--- src/rtl/multicycle_control_fsm.sv ---
// Multi-cycle MIPS control FSM: sequences ALU, memory, IR and PC across the steps of each instruction.
// Optional feature: define MULTICYCLE_ILLEGAL_TRAP_EN to trap on unrecognised opcodes (sticky until reset).
module multicycle_control_fsm (
    input  logic       clk,
    input  logic       reset,
    input  logic [5:0] Opcode,
    input  logic       mem_ready,
    output logic       PCWrite,
    output logic       PCWriteCond,
    output logic       IorD,
    output logic       MemRead,
    output logic       MemWrite,
    output logic       IRWrite,
    output logic       RegDst,
    output logic       MemToReg,
    output logic       RegWrite,
    output logic       ALUSrcA,
    output logic [1:0] ALUSrcB,
    output logic [3:0] ALUOp,
    output logic [1:0] PCSource,
    output logic [3:0] state,
    output logic       instr_done,
    output logic       illegal_op
);

    localparam logic [3:0] S_FETCH  = 4'd0;
    localparam logic [3:0] S_DECODE = 4'd1;
    localparam logic [3:0] S_MEMADR = 4'd2;
    localparam logic [3:0] S_MEMRD  = 4'd3;
    localparam logic [3:0] S_MEMWB  = 4'd4;
    localparam logic [3:0] S_MEMWR  = 4'd5;
    localparam logic [3:0] S_EXEC   = 4'd6;
    localparam logic [3:0] S_ALUWB  = 4'd7;
    localparam logic [3:0] S_BRANCH = 4'd8;
    localparam logic [3:0] S_JUMP   = 4'd9;
    localparam logic [3:0] S_ADDIEX = 4'd10;
    localparam logic [3:0] S_ADDIWB = 4'd11;
    localparam logic [3:0] S_TRAP   = 4'd12;

    localparam logic [5:0] OP_RTYPE = 6'b000000;
    localparam logic [5:0] OP_LW    = 6'b100011;
    localparam logic [5:0] OP_SW    = 6'b101011;
    localparam logic [5:0] OP_BEQ   = 6'b000100;
    localparam logic [5:0] OP_J     = 6'b000010;
    localparam logic [5:0] OP_ADDI  = 6'b001000;

    localparam logic [3:0] ALU_ADD   = 4'b0010;
    localparam logic [3:0] ALU_SUB   = 4'b0110;
    localparam logic [3:0] ALU_FUNCT = 4'b1000;

    logic [3:0] r_state;
    logic [3:0] w_nextState;
    logic       r_isStore;

    // Opcode is only trusted in DECODE, so lw/sw is remembered for the MEMADR branch.
    always_ff @(posedge clk) begin
        if (reset) begin
            r_state   <= S_FETCH;
            r_isStore <= 1'b0;
        end else begin
            r_state <= w_nextState;
            if (r_state == S_DECODE)
                r_isStore <= (Opcode == OP_SW);
        end
    end

    always_comb begin
        w_nextState = S_FETCH;
        case (r_state)
            S_FETCH:  w_nextState = mem_ready ? S_DECODE : S_FETCH;
            S_DECODE: begin
                case (Opcode)
                    OP_LW, OP_SW: w_nextState = S_MEMADR;
                    OP_RTYPE:     w_nextState = S_EXEC;
                    OP_BEQ:       w_nextState = S_BRANCH;
                    OP_J:         w_nextState = S_JUMP;
                    OP_ADDI:      w_nextState = S_ADDIEX;
`ifdef MULTICYCLE_ILLEGAL_TRAP_EN
                    default:      w_nextState = S_TRAP;
`else
                    default:      w_nextState = S_ADDIEX;
`endif
                endcase
            end
            S_MEMADR: w_nextState = r_isStore ? S_MEMWR : S_MEMRD;
            S_MEMRD:  w_nextState = mem_ready ? S_MEMWB : S_MEMRD;
            S_MEMWR:  w_nextState = mem_ready ? S_FETCH : S_MEMWR;
            S_EXEC:   w_nextState = S_ALUWB;
            S_ADDIEX: w_nextState = S_ADDIWB;
            S_TRAP:   w_nextState = S_TRAP;
            default:  w_nextState = S_FETCH;
        endcase
    end

    // Reset blanks every output immediately, so an abandoned store never strobes.
    always_comb begin
        PCWrite     = 1'b0;
        PCWriteCond = 1'b0;
        IorD        = 1'b0;
        MemRead     = 1'b0;
        MemWrite    = 1'b0;
        IRWrite     = 1'b0;
        RegDst      = 1'b0;
        MemToReg    = 1'b0;
        RegWrite    = 1'b0;
        ALUSrcA     = 1'b0;
        ALUSrcB     = 2'b00;
        ALUOp       = 4'b0000;
        PCSource    = 2'b00;
        instr_done  = 1'b0;
        if (!reset) begin
            case (r_state)
                S_FETCH: begin
                    MemRead = 1'b1;
                    ALUSrcB = 2'b01;
                    ALUOp   = ALU_ADD;
                    IRWrite = mem_ready;
                    PCWrite = mem_ready;
                end
                S_DECODE: begin
                    ALUSrcB = 2'b11;
                    ALUOp   = ALU_ADD;
                end
                S_MEMADR, S_ADDIEX: begin
                    ALUSrcA = 1'b1;
                    ALUSrcB = 2'b10;
                    ALUOp   = ALU_ADD;
                end
                S_MEMRD: begin
                    MemRead = 1'b1;
                    IorD    = 1'b1;
                end
                S_MEMWR: begin
                    MemWrite   = 1'b1;
                    IorD       = 1'b1;
                    instr_done = mem_ready;
                end
                S_MEMWB: begin
                    RegWrite   = 1'b1;
                    MemToReg   = 1'b1;
                    instr_done = 1'b1;
                end
                S_EXEC: begin
                    ALUSrcA = 1'b1;
                    ALUOp   = ALU_FUNCT;
                end
                S_ALUWB: begin
                    RegWrite   = 1'b1;
                    RegDst     = 1'b1;
                    instr_done = 1'b1;
                end
                S_ADDIWB: begin
                    RegWrite   = 1'b1;
                    instr_done = 1'b1;
                end
                S_BRANCH: begin
                    ALUSrcA     = 1'b1;
                    ALUOp       = ALU_SUB;
                    PCSource    = 2'b01;
                    PCWriteCond = 1'b1;
                    instr_done  = 1'b1;
                end
                S_JUMP: begin
                    PCSource   = 2'b10;
                    PCWrite    = 1'b1;
                    instr_done = 1'b1;
                end
                default: ;
            endcase
        end
    end

    assign state = reset ? 4'd0 : r_state;

`ifdef MULTICYCLE_ILLEGAL_TRAP_EN
    assign illegal_op = !reset && (r_state == S_TRAP);
`else
    assign illegal_op = 1'b0;
`endif

endmodule
--- config.mk ---
export PLATFORM = ihp-sg13g2
export DESIGN_NAME = multicycle_control_fsm
export DESIGN_NICKNAME = d
export VERILOG_FILES = /design/src/rtl/multicycle_control_fsm.sv
export SDC_FILE = /design/constraint.sdc
export NUM_CORES = 1
export LEC_CHECK = 0
export BUFFER_PORTS_ARGS = -buffer_cell sg13g2_buf_2
export CORE_UTILIZATION = 30
export DETAILED_ROUTE_END_ITERATION = 8
export PLACE_DENSITY_LB_ADDON = 0.05
export SLEW_MARGIN = 10
export SYNTH_ARGS = -nofsm -noshare
export SYNTH_HDL_FRONTEND = slang
export SYNTH_SLANG_ARGS = --single-unit
--- constraint.sdc ---
create_clock -name clk -period 1.27 [get_ports clk]
set_input_delay 0.0635 -clock clk [delete_from_list [all_inputs] [get_ports clk]]
set_output_delay 0.0635 -clock clk [all_outputs]
set_load 0.01 [all_outputs]
# Word-level counts from Yosys, hierarchy flattened
# Index checks and enable logic that the tools add are counted.
[op_classes] n_eq_ne=16 muxes=35 n_reduce_logical=10
[ops] op="one-hot mux 4 bit (8 select lines)" n=1
[ops] op="two-way mux 1 bit" n=21
[ops] op="equality test 4 bit (second input constant)" n=5
[ops] op="equality test 4 x 3 -> 1 bit (second input constant)" n=4
[ops] op="one-hot mux 4 bit (4 select lines)" n=1
[ops] op="equality test 6 bit (second input constant)" n=2
[ops] op="one-hot mux 4 bit (3 select lines)" n=1
[ops] op="two-way mux 3 bit" n=3
[ops] op="equality test 4 x 2 -> 1 bit (second input constant)" n=2
[ops] op="two-way mux 4 bit" n=2
[ops] op="OR reduction 2 bit" n=4
[ops] op="OR reduction 4 bit" n=2
[ops] op="equality test 6 x 2 -> 1 bit (second input constant)" n=1
[ops] op="equality test 6 x 3 -> 1 bit (second input constant)" n=1
[ops] op="logical NOT 6 bit" n=1
[ops] op="one-hot mux 2 bit (3 select lines)" n=1
[ops] op="OR reduction 5 bit" n=1
[ops] op="equality test 4 x 1 -> 1 bit (second input constant)" n=1
[ops] op="logical NOT 4 bit" n=1
[ops] op="two-way mux 2 bit" n=2
[ops] op="one-hot mux 1 bit (2 select lines)" n=2
[ops] op="one-hot mux 2 bit (2 select lines)" n=1
[ops] op="OR reduction 3 bit" n=1
[totals] inputBits=9 out_inout_bits=24 ff_bits=5

# Logic depth before layout (Yosys ltp)
[depth] ltp_word=4 depth_mapped=6

# Worst setup path after synthesis
# Ideal clock, no wire load.
[synth_path] path_kind="reg-to-reg" start="reg r_state[3]" end="reg r_state[0]" stages_incl_launch_ff=7 arrival_time_ns=0.775 setup_time_ns=0.138 required_ns=1.132 setup_slack_ns=0.357 path_cell_list="dfrbpq_1 buf_8 or2_1 buf_4 nor4_2 a21oi_1 a221oi_1"
[synth_between] elab_chain_cells=2 elab_cells_between_ends=9
[synth_lines] element="from (decl)" line_no="51" source="logic [3:0] r_state;"
[synth_lines] element="from (signal assigned)" line_no="61" source="r_state <= w_nextState;"
[synth_lines] element="equality test 4 bit (tied with other cells)" line_no="69" source="case (r_state)"
[synth_lines] element="one-hot mux 4 bit (8 select lines) *" line_no="69"
# Mark *: on every way between the ends. The rest lies on a longest branch, timed or not.
# A chain may end at the register's enable or synchronous reset.

# Final worst setup path
[layout_path] start="reg r_state[3]" end="out RegWrite"
[layout_between] elab_chain_cells=4 elab_cells_between_ends=6
[layout_lines] element="equality test 4 bit / equality test 4 x 3 -> 1 bit (equally long branches)" line_no="112" source="case (r_state)"
[layout_lines] element="OR reduction 3 bit (no source line) *"
[layout_lines] element="two-way mux 1 bit *" line_no="112"
[layout_lines] element="two-way mux 1 bit *" line_no="111" source="if (!reset) begin"
[layout_lines] element="to (decl)" line_no="16" source="output logic RegWrite,"
# Marked as above.

==> qor_table.md <==
| Metric | Value | Unit |
|---|---|---|
| Area growth from synthesis to layout | 23.40 | % |
| TritonCTS Sinks | 5 | - |
| Setup repair after global routing missed its margin | no | - |
| Arrival time of the worst setup path | 1.06 | ns |
| Critical R2R Launch | r_state[0]$_SDFF_PP0_ | - |
| Sequential-to-total area share from yosys stat | 0.1880 | - |
| Highest signal layer in the routed design | Metal4 | - |
| Wire length of the first global-routing pass | 5572 | um |
| CP Max Fanout | 8 | - |
| Hold_sp | Opcode[3] | - |
| Achievable frequency | 0.8897 | GHz |
| Io pins | 33 | - |
| Mean instance size in the synthesized netlist | 11.33 | sq um |
| Count of inserted tapcells | 0 | - |
| Violation count after the first detailed-routing iteration | 29 | - |
| Pins over their fanout limit | 0 | - |
| CP Capture Type | output pin | - |
| Biggest area consumer among synthesized cells | sg13g2_dfrbpq_1 | - |
| Top cells by count, synth | 16 x sg13g2_nor2_1, 10 x sg13g2_buf_1, 8 x sg13g2_a21oi_1, 8 x sg13g2_inv_1, 8 x sg13g2_o21ai_1 | - |
| Antenna violations before repair | 0 | - |
| Metal4 wire length | 2 | um |
| Post-synth cell types | 31 | - |
| Dpl cell area | 1573 | sq um |
| Row Count | 17 | - |
| Final net count | 164 | - |
| HPWL after detailed placement | 2767 | um |
| Final setup violation count | 0 | - |
| Top cells by area, synth | sg13g2_dfrbpq_1 19%, sg13g2_nor2_1 8.9%, sg13g2_nor4_1 5.9%, sg13g2_a21oi_1 5.6%, sg13g2_buf_1 5.6% | - |
| Worst relative slew slack | 0.8987 | - |
| Vias in the first global route | 939 | - |
| Pin slew with the least headroom to its limit | 0.2539 | ns |
| Die ar. | 10,180 | sq um |
| Post-route DRC violation count | 0 | - |
| Via count | 861 | - |
| Static Leakage | 163.1 | nW |
| Max-slew violation count | 0 | - |
| Max capacitance violation total | 0 | - |
| Worst min-delay path class | input port to register | - |
| Final TNS setup | 0 | ns |
| TritonCTS clock tree | done | - |
| Clock latency on the worst-skew pair | 0.14 | ns |
| Portion of synthesized cell area occupied by the leading cell type | 0.1880 | - |
| Power density over the cells | 654.4 | nW/um^2 |
| Netlist area before placement | 1303 | sq um |
| Diodes inserted | 0 | - |
| Count of port buffers added during placement | 30 | - |
| Slowest-stage cell, CP | sg13g2_dfrbpq_1 | - |
| Worst-case clock skew | 0.002665 | ns |
| TritonCTS Buffers | 3 | - |
| Most prevalent standard cell on the critical path | sg13g2_buf_1 | - |
| List of cells traversed by the critical path | buf_1, buf_1, xor2_1, nand3_1, a21oi_1, buf_2 | - |
| Count of buffer and inverter cells on the critical path | 3 | - |
| Clock slew seen by the registers of the worst setup and hold paths | 0.04 | ns |
| Core area | 4195 | sq um |
| Detail Route Metal3 WL | 1471 | um |
| Placed Cells incl. Taps | 150 | - |
| Post-layout instance area | 1608 | sq um |
| Commonest register cell after synthesis | sg13g2_dfrbpq_1 | - |
| Total Routed Length | 3291 | um |
| Shortest period the worst path allows | 1.124 | ns |
| Initial core utilization | 0.3106 | - |
| Total routed wire length on the Metal2 layer | 1816 | um |
| Number of synthesis warnings | 1 | - |
| Per-cell via count in the routed design | 5.591 | - |
| Number of cells produced by synthesis | 115 | - |
| Global-route usage over all layers | 0.04709 | - |
| Remaining global-route overflow | 0 | - |
| Maximum clock insertion buffer count | 2 | - |
| Horizontal die dimension | 100.9 | um |
| Timing startpoint of the critical path | r_state[3]$_SDFF_PP0_ | - |
| CP Data Required Time | 1.21 | ns |
| Clock tree root driver cell | sg13g2_buf_2 | - |
| H-tree levels | 1 | - |
| Outcome | completed | - |
| Length of the first detailed-routing pass in iterations | 3 | - |
| Slowest cell delay on critical path | 0.25 | ns |
| Final Hold Fails | 0 | - |
| CP Class | register to output pin | - |
| Largest net degree at the start of global routing | 9 | - |
| Total of flip-flops plus latches after synthesis | 5 | - |
| Layout cell share with drive strength beyond 1 | 0.2403 | - |
| Gpl congestion | 0.4863 | - |
| Fin cells | 154 | - |
| Hold slack final | 0.1273 | ns |
| Worst IR drop on VDD | 2841 | uV |
| Critical path's top delay family | buffers and inverters | - |
| Element type at the critical path start | register | - |
| Cell with the most instances after synthesis | sg13g2_nor2_1 | - |
| Final ANT Viol Nets | 0 | - |
| Die span in y | 100.9 | um |
| Final period util | 0.8851 | - |
| Wirelength per Cell | 21.37 | um |
## kinds of logic after synthesis
group,after synthesis,synth area share
mux,1,0.01393
flops,5,0.1880
compound gates,25,0.2005
simple gates,57,0.4053
buf+inv,21,0.1365
xor+xnor,4,0.04457
other cells,2,0.01114
## placed cells by master (no fill, tap or decap), drive strengths merged, types with 2 or more instances in the layout
| master | instances |
|---|---|
| buf | 46 |
| nor2 | 16 |
| inv | 9 |
| a21oi | 8 |
| o21ai | 8 |
| nor4 | 8 |
| nand2 | 6 |
| nor2b | 5 |
| dfrbpq | 5 |
| tiehi | 5 |
| nand2b | 5 |
| nor3 | 4 |
| a221oi | 4 |
| or2 | 3 |
| and2 | 3 |
| xnor2 | 3 |
| a22oi | 3 |
| nand4 | 2 |
| a21o | 2 |
| tielo | 2 |
## flip-flops by register name, summed over array words and instances (netlist names)
signal and cells:
r_isStore 1, r_state 4
## power by group
part	total, W	switching, W	internal, W
clock network	0.0000864	0.0000376	0.0000486
registers	0.000307	0.0000366	0.000270
logic	0.000659	0.000389	0.000269
total	0.00105	0.000464	0.000588
## through the flow
| stage | utilization | power [W] | worst slack (ns) |
|---|---|---|---|
| final | 0.3832 | 0.001052 | 0.1460 |
| after global placement | 0.3750 | 0.0009758 | 0.1943 |
| after detailed placement | 0.3750 | 0.0009747 | 0.2226 |
| after floorplan | - | 0.0008082 | 0.3570 |
| after CTS | 0.3828 | 0.001062 | 0.09411 |
| after global routing | 0.3832 | 0.001154 | 0.007437 |
## final timing paths
check | to | slack, ns | cells past startpoint
max | RegWrite | 0.15 | 6
min | r_isStore$_SDFFE_PP0P_ | 0.13 | 3
max reg2reg | r_state[2]$_SDFF_PP0_ | 0.20 | 5
min reg2reg | r_isStore$_SDFFE_PP0P_ | 0.34 | 2
## routing by layer
metal / global-route usage / up-vias
Metal3: 0.07500 / 2
Metal5: 0 / -
Metal1: - / 467
Metal2: 0.1194 / 392
Metal4: 0 / 0
## cell type report
class	count	area, sq um
clock buffer	3	27.22
clock inverter	1	5.443
timing repair buffer	43	370.1
fill	308	2587
inverter	8	43.55
tie	7	50.80
sequential	5	244.9
multi-input combinational	87	865.5
## worst register-to-register path, stage delays in order (launching register included)
cell and delay (ns):
sg13g2_dfrbpq_1 0.25, sg13g2_buf_2 0.15, sg13g2_inv_1 0.09, sg13g2_nor2_1 0.10
sg13g2_o21ai_1 0.17, sg13g2_a221oi_1 0.18
## what timing repair did
action | in CTS | in global routing
endpoints found under the setup margin | 0 | 1
gates resized for setup | 0 | 1
hold endpoints to repair | 0 | 0
setup buffers | 0 | 0
hold buffers | 0 | 0
Note: power is estimated with default switching activity, not from simulation.
